## config.mk

```make
export PLATFORM = asap7
export DESIGN_NAME = mul_wb_arb
export DESIGN_NICKNAME = d
export VERILOG_FILES = /design/src/rtl/mul_wb_pkg.sv /design/src/rtl/mul_wb_fifo.sv /design/src/rtl/mul_wb_arb.sv
export SDC_FILE = /design/constraint.sdc
export NUM_CORES = 1
export LEC_CHECK = 0
export ABC_AREA = 1
export ABC_CLOCK_PERIOD_IN_PS = 370
export BUFFER_PORTS_ARGS = -buffer_cell BUFx2_ASAP7_75t_R
export CORE_ASPECT_RATIO = 1.1
export CORE_UTILIZATION = 30
export CORNER = TC
export CTS_CLUSTER_DIAMETER = 5
export DETAILED_ROUTE_END_ITERATION = 7
export PLACE_DENSITY = 0.6
export SETUP_SLACK_MARGIN = 20.0
export SLEW_MARGIN = 5
export SYNTH_ARGS = -nofsm -noshare
export SYNTH_HDL_FRONTEND = slang
export SYNTH_SLANG_ARGS = --single-unit
```

## constraint.sdc

```tcl
# times in ps, capacitances in fF
create_clock -name clk -period 370 [get_ports clk]
set_input_delay 0 -clock clk [delete_from_list [all_inputs] [get_ports clk]]
set_output_delay 0 -clock clk [all_outputs]
set_load 0.5 [all_outputs]
```

## src/rtl/mul_wb_pkg.sv

```systemverilog
// Package: mul_wb_pkg
// Shared definitions for the multiplier writeback slice.
//   REG_AW     : register-file address width
//   NREGS      : number of architectural registers
//   XLEN       : writeback data width (product width of mult_pipe)
//   wb_entry_t : one queued writeback {destination register, data}
//   rd_onehot  : decode a destination register into a 1-hot register mask
package mul_wb_pkg;

  localparam int REG_AW = 5;
  localparam int NREGS  = 32;
  localparam int XLEN   = 64;

  typedef struct packed {
    logic [REG_AW-1:0] rd;
    logic [XLEN-1:0]   data;
  } wb_entry_t;

  // Turns a destination register number into its bit in a register mask
  function automatic logic [NREGS-1:0] rd_onehot(input logic [REG_AW-1:0] rd);
    logic [NREGS-1:0] oh;
    oh     = '0;
    oh[rd] = 1'b1;
    return oh;
  endfunction

endpackage

```

## src/rtl/mul_wb_fifo.sv

```systemverilog
// Module: mul_wb_fifo
// Circular buffer holding multiplier products until they win the write port.
// Ports:
//   clk, rst    : clock, synchronous active-low reset
//   push        : request to enqueue push_entry (taken when not full, or when
//                 a pop happens in the same cycle)
//   push_entry  : {rd, data} to enqueue
//   pop         : dequeue head (ignored when empty)
//   head        : oldest entry
//   full, empty : occupancy flags
//   count       : number of stored entries
//   rd_vec      : destination register held in each storage slot
//   valid_vec   : which storage slots currently hold a live entry
module mul_wb_fifo
  import mul_wb_pkg::*;
#(
  parameter int DEPTH = 4
) (
  input  logic                          clk,
  input  logic                          rst,
  input  logic                          push,
  input  wb_entry_t                     push_entry,
  input  logic                          pop,
  output wb_entry_t                     head,
  output logic                          full,
  output logic                          empty,
  output logic [$clog2(DEPTH):0]        count,
  output logic [DEPTH-1:0][REG_AW-1:0]  rd_vec,
  output logic [DEPTH-1:0]              valid_vec
);

  localparam int PW = $clog2(DEPTH);
  localparam int CW = PW + 1;

  wb_entry_t      mem [DEPTH];
  logic [PW-1:0]  wr_ptr;
  logic [PW-1:0]  rd_ptr;
  logic           push_ok;
  logic           pop_ok;
  logic [PW-1:0]  offs;

  assign full    = (count == CW'(DEPTH));
  assign empty   = (count == '0);
  assign pop_ok  = pop && !empty;
  // A full buffer can still take a push when the head leaves in the same cycle
  assign push_ok = push && (!full || pop_ok);
  assign head    = mem[rd_ptr];

  // Pointer and occupancy bookkeeping; pointers wrap naturally since DEPTH is a power of 2
  always_ff @(posedge clk) begin
    if (!rst) begin
      wr_ptr <= '0;
      rd_ptr <= '0;
      count  <= '0;
    end else begin
      if (push_ok) wr_ptr <= wr_ptr + PW'(1);
      if (pop_ok)  rd_ptr <= rd_ptr + PW'(1);
      case ({push_ok, pop_ok})
        2'b10:   count <= count + CW'(1);
        2'b01:   count <= count - CW'(1);
        default: count <= count;
      endcase
    end
  end

  // Storage needs no reset: slot liveness comes from the pointers alone
  always_ff @(posedge clk) begin
    if (push_ok) mem[wr_ptr] <= push_entry;
  end

  // A slot is live when its distance from the read pointer is below the occupancy
  always_comb begin
    offs      = '0;
    rd_vec    = '0;
    valid_vec = '0;
    for (int i = 0; i < DEPTH; i++) begin
      offs         = PW'(i) - rd_ptr;
      rd_vec[i]    = mem[i].rd;
      valid_vec[i] = ({1'b0, offs} < count);
    end
  end

endmodule

```

## src/rtl/mul_wb_arb.sv

```systemverilog
// Module: mul_wb_arb
// Writeback stage behind the pipelined multiplier. Products are queued and
// share the single register-file write port with ALU results; the queue wins
// whenever the ALU is idle or after STARVE_MAX consecutive ALU wins.
// Ports:
//   clk, rst              : clock, synchronous active-low reset
//   mul_valid/data/rd     : product from the multiplier (cannot be stalled)
//   alu_valid/data/rd     : ALU result offered this cycle
//   alu_ready             : ALU result accepted this cycle (combinational)
//   Wctl, W, WD           : registered register-file write enable/address/data
//   almost_full           : occupancy >= DEPTH-LAT, issue logic must hold start
//   count                 : queue occupancy
//   overflow              : sticky, a product was dropped on a full queue
//   pend_mask             : registers with a write still outstanding
module mul_wb_arb
  import mul_wb_pkg::*;
#(
  parameter int WIDTH      = 32,
  parameter int DEPTH      = 4,
  parameter int LAT        = 2,
  parameter int STARVE_MAX = 3
) (
  input  logic                     clk,
  input  logic                     rst,
  input  logic                     mul_valid,
  input  logic [2*WIDTH-1:0]       mul_data,
  input  logic [REG_AW-1:0]        mul_rd,
  input  logic                     alu_valid,
  input  logic [2*WIDTH-1:0]       alu_data,
  input  logic [REG_AW-1:0]        alu_rd,
  output logic                     alu_ready,
  output logic                     Wctl,
  output logic [REG_AW-1:0]        W,
  output logic [2*WIDTH-1:0]       WD,
  output logic                     almost_full,
  output logic [$clog2(DEPTH):0]   count,
  output logic                     overflow,
  output logic [NREGS-1:0]         pend_mask
);

  localparam int CW = $clog2(DEPTH) + 1;
  localparam int SW = $clog2(STARVE_MAX + 1);

  wb_entry_t                   push_entry;
  wb_entry_t                   head;
  logic                        fifo_full;
  logic                        fifo_empty;
  logic [CW-1:0]               fifo_count;
  logic [DEPTH-1:0][REG_AW-1:0] rd_vec;
  logic [DEPTH-1:0]            valid_vec;
  logic                        q_win;
  logic                        alu_win;
  logic                        drop;
  logic [SW-1:0]               starve_cnt;

  assign push_entry = '{rd: mul_rd, data: mul_data};

  mul_wb_fifo #(
    .DEPTH (DEPTH)
  ) u_fifo (
    .clk        (clk),
    .rst        (rst),
    .push       (mul_valid),
    .push_entry (push_entry),
    .pop        (q_win),
    .head       (head),
    .full       (fifo_full),
    .empty      (fifo_empty),
    .count      (fifo_count),
    .rd_vec     (rd_vec),
    .valid_vec  (valid_vec)
  );

  // The queue takes the port when the ALU is idle or has starved it long enough
  always_comb begin
    q_win   = !fifo_empty && (!alu_valid || (starve_cnt == SW'(STARVE_MAX)));
    alu_win = alu_valid && !q_win;
    drop    = mul_valid && fifo_full && !q_win;
  end

  assign alu_ready   = !q_win;
  assign count       = fifo_count;
  assign almost_full = (fifo_count >= CW'(DEPTH - LAT));

  // Output register: winners with rd==0 are consumed without a write and W/WD hold
  always_ff @(posedge clk) begin
    if (!rst) begin
      Wctl     <= 1'b0;
      W        <= '0;
      WD       <= '0;
      overflow <= 1'b0;
    end else begin
      if (q_win) begin
        Wctl <= (head.rd != '0);
        if (head.rd != '0) begin
          W  <= head.rd;
          WD <= head.data;
        end
      end else if (alu_win) begin
        Wctl <= (alu_rd != '0);
        if (alu_rd != '0) begin
          W  <= alu_rd;
          WD <= alu_data;
        end
      end else begin
        Wctl <= 1'b0;
      end
      if (drop) overflow <= 1'b1;
    end
  end

  // Counts ALU wins that bypass a waiting product; any other cycle resets it
  always_ff @(posedge clk) begin
    if (!rst) begin
      starve_cnt <= '0;
    end else if (alu_win && !fifo_empty) begin
      if (starve_cnt != SW'(STARVE_MAX)) starve_cnt <= starve_cnt + SW'(1);
    end else begin
      starve_cnt <= '0;
    end
  end

  // Register x0 is never a real hazard, so its bit is forced low
  always_comb begin
    pend_mask = '0;
    for (int i = 0; i < DEPTH; i++) begin
      if (valid_vec[i]) pend_mask = pend_mask | rd_onehot(rd_vec[i]);
    end
    if (Wctl) pend_mask = pend_mask | rd_onehot(W);
    pend_mask[0] = 1'b0;
  end

endmodule

```

Yosys cells after proc, flatten, opt, wreduce, memory -nomap -nowiden
Memories as Yosys holds them, arrays and structs flattened. A register that Yosys moved wholly into a read port is not among the register bits.
Index checks and enable logic that the tools add are counted.
{ "classes": {"addsub": 9, "order_cmp": 15, "n_eq_ne": 6, "n_mux": 30, "n_bitwise": 4, "reduce_logical": 26} }
{ "ops": {"columns": ["op", "n"], "rows": [
  ["$mux 64", 4],
  ["$mux 32", 5],
  ["$or 32x32->32", 4],
  ["$lt 5x6->1 const B", 5],
  ["$demux 1 s5", 5],
  ["$ge 5x1->1 const B", 5],
  ["$mux 5", 4],
  ["$logic_and 1x1->1", 12],
  ["$lt 2x3->1", 4],
  ["$reduce_bool 5->1", 2],
  ["$mux 1", 9],
  ["$add 2x1->2 const B", 3],
  ["$pmux 3 s2", 1],
  ["$reduce_bool 2->1", 3],
  ["$eq 2x2->1 const B", 2],
  ["$logic_not 1->1", 4],
  ["$mux 2", 2],
  ["$sub 1x2->2 const A", 2],
  ["$sub 2x2->2 const A", 2],
  ["$add 3x1->3 const B", 1],
  ["$eq 3x3->1 const B", 1],
  ["$ge 3x2->1 const B", 1],
  ["$logic_not 3->1", 1],
  ["$reduce_and 3->1", 1],
  ["6 further kinds", 7]
]} }
{ "word_totals": {"reg_bits": 80, "ramBits": 276, "input_bits": 142, "out_inout_bits": 108, "word_cells": 99, "n_memories": 1} }
{ "mem_list": {"columns": ["name", "depth", "word_bits", "rd", "rd_ports_with_merged_regs", "wr", "line", "rtl"], "rows": [
  ["u_fifo.mem", 4, 69, 5, 1, 1, "mul_wb_fifo.sv:35", "wb_entry_t mem [DEPTH];"]
]} }

Depth between registers and ports, before layout
Gate-level depths: netlist of run 1.
An unclocked memory read counts as a cell.
{ "depth": {"word_depth": 14, "ltp_mapped": 11, "ltp_nobuf": 9} }

Cells and area by module
A second synthesis of run 1 with hierarchy kept.
{ "unflattened": {"cells_unflattened": 2337, "hier_area_um2": 297.767} }
{ "by_module_without_submodules": {"columns": ["module", "n_inst", "cells_each", "area_each_um2"], "rows": [
  ["mul_wb_fifo", 1, 1392, 185.968],
  ["mul_wb_arb", 1, 945, 111.799]
]} }

Least setup slack after synthesis of run 1
OpenSTA, ideal clock, no wires.
{ "synth_timing": {"path_type": "register to register", "start": "register u_fifo.count[2]", "end": "memory u_fifo.mem[3][10] (netlist name)", "setup_ps": 17.5, "t_arrival_ps": 297.2, "path_slack_ps": 55.3, "stages_incl_launch_ff": 9, "cell_sequence": "DFFHQNx1 INVx3 AND3x1 AOI21x1 AND2x2 NAND2x2 BUFx2 BUFx3 OA21x2"} }
{ "synth_via": {"elab_chain_len": 8} }
{ "synth_lines": {"columns": ["element", "line", "rtl"], "rows": [
  ["start: declaration", "mul_wb_fifo.sv:27", "output logic [$clog2(DEPTH):0] count,"],
  ["start signal: assignment", "mul_wb_fifo.sv:59", "2'b10: count <= count + CW'(1);"],
  ["start signal: assignment", "mul_wb_fifo.sv:60", "2'b01: count <= count - CW'(1);"],
  ["start signal: assignment", "mul_wb_fifo.sv:61", "default: count <= count;"],
  ["$logic_not 3->1", "mul_wb_fifo.sv:43", "assign empty = (count == '0);"],
  ["$logic_not 1->1", "mul_wb_fifo.sv:44, mul_wb_arb.sv:76", null],
  ["$logic_and 1x1->1", "mul_wb_arb.sv:76", "q_win = !fifo_empty && (!alu_valid || (starve_cnt == SW'(STARVE_MAX)));"],
  ["$logic_and 1x1->1", "mul_wb_fifo.sv:44", "assign pop_ok = pop && !empty;"],
  ["$logic_or 1x1->1 *", "mul_wb_fifo.sv:46", "assign push_ok = push && (!full || pop_ok);"],
  ["$logic_and 1x1->1 *", "mul_wb_fifo.sv:46", null],
  ["$mux 1 *", "mul_wb_fifo.sv:68", "if (push_ok) mem[wr_ptr] <= push_entry;"],
  ["$mux 1 (implied by the code) *", "mul_wb_fifo.sv:68", null],
  ["end: declaration", "mul_wb_fifo.sv:35", null]
]} }
Mark *: on every way between the ends. The rest lies on a longest branch, timed or not.

Worst setup path in the final report of run 1
{ "layout_timing": {"start": "register u_fifo.count[1]", "end": "memory u_fifo.mem[2][36] (netlist name)"} }
The elaborated chain is that of the path after synthesis.

==> metrics.md, run 1 <==
| Metric | Value |
|---|---|
| Synth cell types | `28` |
| Die area | `0.001039 sq mm` |
| Largest cells by area after synthesis | `DFFHQNx1, AO21x1, NOR2x1` |
| Final core area utilization | `42.21%` |
| Worst setup SP type | `flip-flop` |
| # diodes | `0` |
| Post-synth net total | `2362` |
| Die extent in x | `30.83 um` |
| TritonCTS clock tree | `built` |
| Largest net degree at the start of global routing | `129` |
| Worst Max-Slew Pin Slew | `184.0 ps` |
| RSZ-0062 raised after global routing | `true` |
| GRT Total Usage | `8.380%` |
| Clk sinks | `358` |
| CP endpoint | `u_fifo.mem[2][36]` |
| Clock Latency Late Sink | `99 ps` |
| Die height | `33.71 um` |
| Post-layout minimum cycle time | `376.7 ps` |
| DR iter-0 viols | `308` |
| Max rail drop VDD | `0.005066 V` |
| Post-route ant nets | `0` |
| Initial core utilization | `30.16%` |
| Max Cap Violations | `0` |
| R2R Setup Slk | `-7 ps` |
| Share of the synthesized area in the top cell type | `38.07%` |
| Synth Register Bits | `358` |
| M3 routed WL | `3.972 mm` |
| Min-delay src | `mul_data[62]` |
| Clk_skew | `11.21 ps` |
| Wire length per cell | `2.326 um` |
| Status | `finished, violations left` |
| Final HPWL from detailed placement | `4.944 mm` |
| Post-Place Worst Slack | `27.99 ps` |
| F_max | `2.655 GHz` |
| Fin crit share | `101.8%` |
| Cells after Synth | `2220` |
| Slew headroom | `42.51%` |
| Ys Warns | `1` |
| Switching part of the total | `32.47%` |
| Clock-pin slew on the worst setup and hold paths | `13 ps` |
| Most frequent cells in the layout | `BUFx2, DFFHQNx1, AO21x1` |
| Crit path cell chain | `BUFx6f, BUFx6f, AND3x4, AOI21x1, BUFx3, AND3x4, BUFx24, NOR2x2, AO21x1` |
| Area of the mapped netlist | `274.2 sq um` |
| Worst path slowest cell | `DFFHQNx2` |
| Row count | `117` |
| Power Density | `14520 mW/mm^2` |
| Worst-case reg-to-reg path depth | `9` |
| Worst Path Required | `455 ps` |
| Clk buf depth | `3` |
| DRT M2 WL | `3.012 mm` |
| Ports | `250` |
| # DRC | `0` |
| Beginning of the critical path | `u_fifo.count[1]` |
| Routed wl M4 | `699 um` |
| Area growth, synth to finish | `39.95%` |
| Total power | `5.573 mW` |
| Fillers | `4194` |
| Max incr delay on CP | `77 ps` |
| Detailed-route via count | `23230` |
| Gate power share | `35.7%` |
| Clock power frac | `29.7%` |
| Area of the core | `909.2 sq um` |
| CTS H-tree depth | `2` |
| CTS root buf | `BUFx8` |
| DRT Pass-1 Iters | `6` |
| Critical R2R Launch | `u_fifo.count[1]` |
| Sequential-to-total area share from yosys stat | `38.07%` |
| Crit Reg-Reg Endpoint | `u_fifo.mem[2][36]` |
| Hold Path Class | `input pin to flip-flop` |
| First-pass GRT wire length | `11.31 mm` |
| Setup ws final | `-6.694 ps` |
| Pleak | `358.6 nW` |
| Final Wtd Congestion | `0.5623` |
| Crit Path Max Fanout | `56` |
| Grt total ovfl | `0` |
| Number of clock buffers inserted by TritonCTS | `47` |
| Post-route setup TNS | `-39.77 ps` |
| Vias in the first global route | `21510` |
| Final hold slack | `6.112 ps` |
| Syn_area_per_cell | `0.1235 sq um` |
| Net switching power | `1.810 mW` |
| Layout Nets | `3226` |
| Fin. Hold Viols | `0` |
| Final wirelength | `7.943 mm` |
| Area leader, netlist | `DFFHQNx1` |
| CP Class | `flip-flop to flip-flop` |
| Most common cell after layout, fill and taps aside | `BUFx2` |
| Final setup vio count | `10` |
| Failing checks | `setup timing` |
| Crit. End Element | `flip-flop` |
| Drt via density | `6.804` |
| Max Slew Vio Count | `0` |
| Flop pwr share | `34.5%` |
| WP data arrival | `462 ps` |
| Share of cells above drive strength 1 | `48.33%` |
| PortBufs | `248` |
| P_int | `3.763 mW` |
## flip-flops by register name, indices dropped and copies added (netlist names), named ones only
| signal | count |
|---|---|
| u_fifo.mem | 276 |
| WD | 64 |
| W | 5 |
| u_fifo.count | 3 |
| starve_cnt | 2 |
| u_fifo.rd_ptr | 2 |
| u_fifo.wr_ptr | 2 |
| Wctl | 1 |
| overflow | 1 |
## worst min-delay path by stage
stage	endpoint	slack, ps	cells past startpoint
2_1_floorplan	starve_cnt[0]	3	1
3_3_place_gp	starve_cnt[0]	25	2
3_5_place_dp	starve_cnt[0]	25	2
4_1_cts	WD[12]	-10	7
5_1_grt	u_fifo.mem[0][62]	3	6
6_report	u_fifo.mem[0][62]	6	6
## stage by stage
step           instance area [sq um]  std cells
3_5_place_dp                   297.0       2670
5_1_grt                        383.7       3415
4_1_cts                        364.4       3333
2_1_floorplan                  274.2       2220
6_report                       383.7       3415
3_3_place_gp                   297.0       2670
## power by group through the flow
stage | Sequential (mW) | Clock, mW | Combinational (mW)
floorplan | 1.92 | 0 | 1.41
detailed placement | 1.94 | 0 | 1.67
global placement | 1.94 | 0 | 1.66
global route | 1.94 | 1.72 | 2.08
CTS | 1.91 | 1.67 | 1.85
finish | 1.93 | 1.66 | 1.99
## cell usage after synthesis, drive strengths merged
| cell | count |
|---|---|
| AOI22 | 30 |
| AOI211 | 15 |
| DFFHQN | 358 |
| OR3 | 7 |
| TIELO | 1 |
| OA21 | 136 |
| AND2 | 223 |
| NOR3 | 3 |
| AO21 | 349 |
| AOI21 | 20 |
| OAI21 | 83 |
| BUF | 161 |
| INV | 120 |
| XOR2 | 1 |
| NAND2 | 178 |
| OAI22 | 71 |
| AND4 | 3 |
| NOR2 | 343 |
| AND3 | 102 |
| OA211 | 1 |
| OR4 | 1 |
| NAND3 | 14 |
## per-layer routing
layer	track usage, %	vias up	share of wire, %
M7	0	-	0
M6	0	0	0
M5	2.022	0	3.3
M4	2.223	223	8.8
M3	17.93	1286	50
M2	18.41	12630	38
M1	-	9097	-
## layout make-up
type / instances / area [sq um] / share of cell area [%]
Clock buffer: 61 / 16.97 / 4.422
Clock inverter: 26 / 5.905 / 1.539
Inverter: 120 / 5.497 / 1.432
Multi-Input combinational cell: 1580 / 159.0 / 41.43
Sequential cell: 358 / 104.5 / 27.22
Tap cell: 293 / 8.544 / 2.226
Tie cell: 1 / 0.04374 / 0.01140
Timing Repair Buffer: 976 / 83.32 / 21.71
## cells by family (layout without fill, tap and decap cells)
| family | Yosys count | in the layout | synth area share (%) |
|---|---|---|---|
| and+or+nand+nor | 874 | 874 | 28.46 |
| AOI/OAI and AO/OA | 705 | 705 | 26.95 |
| DFF | 358 | 358 | 38.07 |
| buffers and inverters | 281 | 1183 | 6.444 |
| other | 1 | 1 | 0.01595 |
| xor gates and xnor gates | 1 | 1 | 0.05849 |
## repair_timing
action	CTS	global route
setup buffers	18	37
resized for setup	63	224
endpoints found under the hold margin	358	21
pin swaps	14	38
endpoints found under the setup margin	32	238
cloned	2	24
hold buffers	556	21
## worst max-delay path: cells and delay by family, from the launching register on
kind                   cells  cell delay (ps)
flip-flops                 1               77
buffers and inverters      4              102
AO/OA/AOI/OAI              2               55
AND/OR/NAND/NOR            3               86
Power figures use the tool's default switching activity.
==> inputs of run 2 (changes only) <==
--- a/config.mk
+++ b/config.mk
@@ -6,8 +6,8 @@
 export NUM_CORES = 1
 export LEC_CHECK = 0
-export ABC_AREA = 1
 export ABC_CLOCK_PERIOD_IN_PS = 370
 export BUFFER_PORTS_ARGS = -buffer_cell BUFx2_ASAP7_75t_R
 export CORE_ASPECT_RATIO = 1.1
+export CORE_MARGIN = 2
 export CORE_UTILIZATION = 30
 export CORNER = TC
==> constraint.sdc (replaced) <==
# times in ps, capacitances in fF
create_clock -name clk -period 370 [get_ports clk]
set_input_delay 0 -clock clk [delete_from_list [all_inputs] [get_ports clk]]
set_output_delay 0 -clock clk [all_outputs]
set_load 2 [all_outputs]
==> metrics.md, run 2 <==
| Metric | Value |
|---|---|
| Status | `finished, violations left` |
| Failing checks | `setup timing` |
| M3 routed WL | `3.597 mm (-9.4%)` |
| Area leader, netlist | `DFFHQNx1` |
| Worst setup SP type | `flip-flop` |
| Ys async rst share | `0% (unchanged)` |
| F_max | `2.536 GHz (-4.5%)` |
| Die height | `34.55 um (+2.5%)` |
| Layout Nets | `3112 (-3.5%)` |
| Most frequent cells in the layout | `BUFx2, DFFHQNx1, NOR2x1` |
| Clock Latency Late Sink | `102 ps (+3 ps)` |
| Max rail drop VDD | `0.006524 V (+29%)` |
| CTS H-tree depth | `2 (unchanged)` |
| R2R Setup Slk | `-9 ps (-2 ps)` |
| PortBufs | `248 (unchanged)` |
| Clock-pin slew on the worst setup and hold paths | `15 ps (about the same)` |
| DRT M2 WL | `2.828 mm (-6.1%)` |
| Largest net degree at the start of global routing | `77 (-40%)` |
| Ports | `250 (unchanged)` |
| Cells after Synth | `2089 (-5.9%)` |
| Max Slew Vio Count | `0 (unchanged)` |
| Count leader, synth | `DFFHQNx1` |
| Setup ws final | `-24.25 ps (-17.56 ps)` |
| Final hold slack | `4.511 ps (-1.601 ps)` |
| Clk buf depth | `3 (unchanged)` |
| Die extent in x | `31.77 um (+3.1%)` |
| Drt via density | `6.800 (about the same)` |
| Fin. Hold Viols | `0 (unchanged)` |
| Initial core utilization | `30.38% (+0.22 points)` |
| Max Cap Violations | `0 (unchanged)` |
| Clk_skew | `10.50 ps (-0.7102 ps)` |
| Syn_area_per_cell | `0.1218 sq um (-1.4%)` |
| Number of clock buffers inserted by TritonCTS | `52 (+11%)` |
| TritonCTS clock tree | `built` |
| Gr busiest metal | `M2` |
| # DRC | `0 (unchanged)` |
| CP Class | `flip-flop to primary output` |
| DRT Pass-1 Iters | `4 (-2)` |
| Detailed-route via count | `22380 (-3.7%)` |
| Worst Path Required | `370 ps (-85 ps)` |
| Final wirelength | `7.437 mm (-6.4%)` |
| M4 usage | `2.135% (-0.088 points)` |
| Post-layout minimum cycle time | `394.3 ps (+17.56 ps)` |
| Area of the core | `837.7 sq um (-7.9%)` |
| Synth Register Bits | `358 (unchanged)` |
| Power Density | `17660 mW/mm^2 (+22%)` |
| Biggest regs | `u_fifo.mem: 276 flops, WD: 64 flops, W: 5 flops` |
| Sequential-to-total area share from yosys stat | `41.02% (+3.0 points)` |
| Most instantiated cells after synthesis | `DFFHQNx1, NOR2x1, AO21x1` |
| First-pass GRT wire length | `11.00 mm (-2.8%)` |
| Crit Reg-Reg Endpoint | `WD[22]` |
| Vias in the first global route | `20540 (-4.5%)` |
| Ys Warns | `1 (unchanged)` |
| # diodes | `0 (unchanged)` |
| Die area | `0.001097 sq mm (+5.6%)` |
| Hold Path End | `WD[23]` |
| Max reg flops | `276 (unchanged)` |
| Final Wtd Congestion | `0.5525 (-1.7%)` |
| Final HPWL from detailed placement | `4.813 mm (-2.7%)` |
| GRT M3 Usage | `15.95% (-2.0 points)` |
| Row count | `112 (-4.3%)` |
| Hold Path Class | `input pin to flip-flop` |
| Fin crit share | `106.6% (+4.7 points)` |
| Hold Path Stages | `6 (unchanged)` |
| Area of the mapped netlist | `254.5 sq um (-7.2%)` |
| Most common cell after layout, fill and taps aside | `BUFx2` |
| Wire length per cell | `2.259 um (-2.9%)` |
| Worst-case reg-to-reg path depth | `6 (-3)` |
| Worst Max-Slew Pin Slew | `200.1 ps (+16.19 ps)` |
| Largest Register | `u_fifo.mem` |
| Clk sinks | `358 (unchanged)` |
| Largest cells by area after synthesis | `DFFHQNx1, NOR2x1, AO21x1` |
| Crit. End Element | `primary output` |
| Pleak | `331.4 nW (-7.6%)` |
| Synth Flop Type | `DFFHQNx1` |
| Post-synth net total | `2231 (-5.5%)` |
| Area growth, synth to finish | `41.95%` |
| DP Area | `277.1 sq um (-6.7%)` |
| Post-Place Worst Slack | `17.50 ps (-10.49 ps)` |
| Grt total ovfl | `0 (unchanged)` |
| M2 Usage GRT | `17.14% (-1.3 points)` |
| Synth cell types | `36 (+29%)` |
| Share of the synthesized area in the top cell type | `41.02% (+3.0 points)` |
| DR iter-0 viols | `503 (+63%)` |
| Crit Path Max Fanout | `5 (-91%)` |
| Share of cells above drive strength 1 | `48.56% (+0.22 points)` |
| GRT Total Usage | `7.685% (-0.69 points)` |
| Post-route ant nets | `0 (unchanged)` |
| Slew headroom | `37.46% (-5.1 points)` |
| Final setup vio count | `60 (+50)` |
| CTS root buf | `BUFx8` |
| RSZ-0062 raised after global routing | `true` |
| Min-delay src | `alu_data[23]` |
| WP data arrival | `394 ps (-68 ps)` |
| Finished Cell Area | `361.2 sq um (-5.9%)` |
| Routed wl M4 | `700 um (+0.14%)` |
-- run 2: changes by cell type after synthesis, moves of 28 or more --
cell	before	now
AND2x2	223	31
AND3x1	102	46
AO21x1	349	302
AO32x1	0	28
AOI22x1	30	0
INVx1	114	230
NAND2x1	175	142
OA211x2	1	208
OA21x2	136	77
OAI21x1	83	1
OAI22x1	71	1
OR3x1	7	83
-- run 2: worst max path at each step --
stage                           startpoint  cells past startpoint             to  slack [ps]
after global placement           flip-flop                      9         WD[51]          20
final                     u_fifo.rd_ptr[0]                      7  pend_mask[16]         -24
after CTS                 u_fifo.rd_ptr[0]                      7   pend_mask[1]         -31
after global routing       u_fifo.count[0]                      8   pend_mask[1]         -39
after detailed placement         flip-flop                      9         WD[51]          18
after floorplan            u_fifo.count[1]                     10         WD[10]          35
-- run 2: timing repair --
item	4_1_cts	5_1_grt
hold endpoints to repair	358	53
endpoints found under the setup margin	90	253
hold buffers	534	71
setup buffers	35	19
pin swaps	56	52
gates cloned	10	4
resized for setup	100	44
-- run 2: where the power goes --
part | internal [mW] | switching, mW
Clock | 1.22 | 0.674
Combinational | 1.27 | 1.00
Sequential | 1.89 | 0.329
-- run 2: routing by layer --
metal | part of all wire [%] | vias up
M6 | 0 | 0
M5 | 4.2 | 2
M2 | 38 | 11950
M3 | 48 | 1360
M4 | 9.4 | 254
M1 | - | 8822
M7 | 0 | -
-- run 2: cell type report --
| type | instances | area, sq um |
|---|---|---|
| fillers | 3856 | 476.5 |
| multi-input cells | 1333 | 128.9 |
| flip-flops and latches | 358 | 104.5 |
| repair buffers | 992 | 82.52 |
| clock buffers | 67 | 20.09 |
| inverters | 232 | 10.22 |
| well taps | 281 | 8.194 |
| clock inverters | 28 | 6.751 |
| tie cells | 1 | 0.04374 |
-- run 2: stage by stage --
| step | power, mW | utilization [%] | TNS [ps] | std cells |
|---|---|---|---|---|
| CTS | 6.297 | 41.99 | -741.2 | 3198 |
| global route | 6.573 | 43.12 | -1262 | 3292 |
| detailed placement | 4.151 | 33.07 | 0 | 2524 |
| global placement | 4.130 | 33.07 | 0 | 2524 |
| finish | 6.381 | 43.12 | -581.7 | 3292 |
| floorplan | 3.810 | - | 0 | 2089 |
-- run 2: worst max-delay path, stage by stage, from the launching register on --
cell and delay [ps]:
DFFHQNx2 73, OR2x2 30, OA211x2 36, OA21x2 33, AND3x4 30, AO33x2 39, OR3x1 29, BUFx3 21
-- run 2: kinds of logic (layout without fill, tap and decap cells) --
| group | count (synthesis) | after routing | share of synthesized area, % |
|---|---|---|---|
| simple gates | 672 | 672 | 23.26 |
| fa+ha+maj | 1 | 1 | 0.05157 |
| other cells | 1 | 1 | 0.01719 |
| flops | 358 | 358 | 41.02 |
| compound gates | 653 | 655 | 26.46 |
| xor+xnor | 5 | 5 | 0.3151 |
| buf+inv | 399 | 1319 | 8.875 |
==> inputs of run 3 (changes only) <==
CELL_PAD_IN_SITES_DETAIL_PLACEMENT = 0   (was default)
CELL_PAD_IN_SITES_GLOBAL_PLACEMENT = 2   (was default)
PLACE_DENSITY = 0.79   (was 0.6)
TNS_END_PERCENT = 50   (was default)
==> metrics.md, run 3 (synthesis gave the netlist of run 2 again) <==
| Metric | Value |
|---|---|
| Final wirelength | `7.556 mm (+1.6%)` |
| Initial core utilization | `30.38% (unchanged)` |
| Max Cap Violations | `0 (unchanged)` |
| GRT Total Usage | `7.679% (about the same)` |
| Worst path slowest cell | `DFFHQNx2` |
| # DRC | `0 (unchanged)` |
| DRT Pass-1 Iters | `4 (unchanged)` |
| Final setup vio count | `59 (-1.7%)` |
| Max Slew Vio Count | `0 (unchanged)` |
| Failing checks | `setup timing` |
| TritonCTS clock tree | `built` |
| DR iter-0 viols | `527 (+4.8%)` |
| Post-layout minimum cycle time | `400.7 ps (+6.469 ps)` |
| CTS H-tree depth | `2 (unchanged)` |
| Fin crit share | `108.3% (+1.7 points)` |
| Crit Path Max Fanout | `7 (+2)` |
| Clk buf depth | `3 (unchanged)` |
| CTS root buf | `BUFx8` |
| Top delay family on crit path | `compound AO/OA/AOI/OAI gates` |
| Wire length per cell | `2.281 um (+0.96%)` |
| Final Wtd Congestion | `0.5662 (+2.5%)` |
| Vias in the first global route | `20160 (-1.9%)` |
| Most frequent cells in the layout | `BUFx2, DFFHQNx1, NOR2x1` |
| Final HPWL from detailed placement | `4.775 mm (-0.78%)` |
| Flop pwr share | `34.5% (-0.3 points)` |
| Hold Path Class | `input pin to flip-flop` |
| Crit. End Element | `primary output` |
| RSZ-0062 raised after global routing | `true` |
| CP most frequent cell | `BUFx3` |
| Area of the core | `837.7 sq um (unchanged)` |
| Post-route insts no fill | `3313 (+0.64%)` |
| Layout Nets | `3128 (+0.51%)` |
| Row count | `112 (unchanged)` |
| Number of clock buffers inserted by TritonCTS | `57 (+9.6%)` |
| Placed cells | `2518 (-0.24%)` |
| F_max | `2.496 GHz (-1.6%)` |
| PortBufs | `248 (unchanged)` |
| Die area | `0.001097 sq mm (unchanged)` |
| Share of cells above drive strength 1 | `48.78% (+0.22 points)` |
| Ports | `250 (unchanged)` |
| CP Class | `flip-flop to primary output` |
| Die extent in x | `31.77 um (unchanged)` |
| Largest net degree at the start of global routing | `117 (+52%)` |
| Max rail drop VDD | `0.005792 V (-11%)` |
| Clock-pin slew on the worst setup and hold paths | `11 ps (-3 ps)` |
| Final hold slack | `6.157 ps (+1.646 ps)` |
| Pleak | `335.7 nW (+1.3%)` |
| Power Density | `17810 mW/mm^2 (+0.83%)` |
| Area growth, synth to finish | `41.76%` |
| Most common cell after layout, fill and taps aside | `BUFx2` |
| Worst setup SP type | `flip-flop` |
| Status | `finished, violations left` |
| Die height | `34.55 um (unchanged)` |
| P_int | `4.479 mW (+2.4%)` |
| Max incr delay on CP | `65 ps (-8 ps)` |
| Drt via density | `6.771 (-0.42%)` |
| Worst Path Required | `370 ps (about the same)` |
| Grt total ovfl | `0 (unchanged)` |
| Net switching power | `1.945 mW (-3.0%)` |
| Biggest regs | `u_fifo.mem: 276 flops, WD: 64 flops, W: 5 flops` |
| Post-route ant nets | `0 (unchanged)` |
| Crit path cell chain | `BUFx3, NOR2x1, MAJx2, OA21x2, BUFx6f, AO32x1, AO21x1, OR3x1, BUFx3` |
| First-pass GRT wire length | `10.94 mm (-0.51%)` |
| Clock Latency Late Sink | `104 ps (+2 ps)` |
| Clk_skew | `11.15 ps (+0.6435 ps)` |
| Worst path bufs/invs | `3 (+2)` |
| Largest Register | `u_fifo.mem` |
| Worst Max-Slew Pin Slew | `163.8 ps (-36.37 ps)` |
| Setup ws final | `-30.72 ps (-6.469 ps)` |
| Clock power frac | `30.8% (+1.2 points)` |
| Clk sinks | `358 (unchanged)` |
| Gate power share | `34.7% (-0.9 points)` |
| Switching part of the total | `30.27% (-1.2 points)` |
| Fin. Hold Viols | `0 (unchanged)` |
| WP data arrival | `401 ps (+6 ps)` |
| Slew headroom | `48.82% (+11 points)` |
| # diodes | `0 (unchanged)` |
| Detailed-route via count | `22430 (+0.22%)` |
| Max reg flops | `276 (unchanged)` |
[run 3: cell count changes in the layout (fill, tap and decap cells not counted), sizes merged]
cell	change
BUF	+31
CKINVDC	-12
INV	+3
OA21	-1
[run 3: final cells by class]
cell class                      count  area, sq um
Clock buffer                       86        23.36
Tap cell                          281        8.194
Tie cell                            1      0.04374
Clock inverter                     19        2.654
Multi-Input combinational cell   1332        128.6
Timing Repair Buffer             1004        83.12
Inverter                          232        10.24
Sequential cell                   358        104.5
Fill cell                        4039        477.0
[run 3: per-stage QoR]
step / worst slack, ps / cell area (sq um) / setup TNS [ps] / total power, mW / utilization, %
after floorplan: 34.86 / 254.5 / 0 / 3.810 / -
after global placement: -2.397 / 276.4 / -19.63 / 4.132 / 33.00
after detailed placement: -3.957 / 276.4 / -38.36 / 4.148 / 33.00
after CTS: -32.73 / 348.5 / -736.7 / 6.350 / 41.60
after global routing: -41.79 / 360.7 / -1152 / 6.626 / 43.06
final: -30.72 / 360.7 / -698.4 / 6.425 / 43.06
[run 3: what timing repair did]
item | CTS | global route
endpoints found under the setup margin | 97 | 116
hold buffers | 533 | 102
cloned | 8 | 7
resized for setup | 76 | 56
hold endpoints to repair | 358 | 55
pin swaps | 81 | 71
setup buffers | 28 | 12
[run 3: power groups by stage]
stage	logic, mW	clock network, mW	registers [mW]
after global routing	2.34	2.04	2.24
after global placement	1.89	0	2.25
after detailed placement	1.90	0	2.25
after floorplan	1.61	0	2.20
final	2.23	1.98	2.22
after CTS	2.14	1.99	2.22
[run 3: worst min-delay path, delay by kind of cell]
| kind | cells | cell delay, ps |
|---|---|---|
| AOI/OAI and AO/OA | 2 | 53 |
| buffers and inverters | 4 | 68 |
[run 3: path summary, 6_finish.rpt]
check	from	endpoint	slack (ps)	depth (start not counted)
worst min register to register	u_fifo.mem[0][58]	u_fifo.mem[0][58]	68	2
worst max-delay path	u_fifo.rd_ptr[0]	pend_mask[12]	-31	9
worst min-delay path	alu_data[40]	WD[40]	6	6
worst max register to register	flip-flop	WD[29]	-8	10
[run 3: metal layers]
| metal | part of all wire [%] | up-vias | wire, um | global-route usage [%] |
|---|---|---|---|---|
| M1 | - | 8857 | - | - |
| M2 | 39 | 11980 | 2927 | 17.44 |
| M3 | 48 | 1303 | 3600 | 15.62 |
| M4 | 9.3 | 292 | 705 | 2.212 |
| M5 | 4.3 | 4 | 322 | 2.036 |
| M6 | 0 | 0 | 0 | 0 |
| M7 | 0 | - | 0 | 0 |
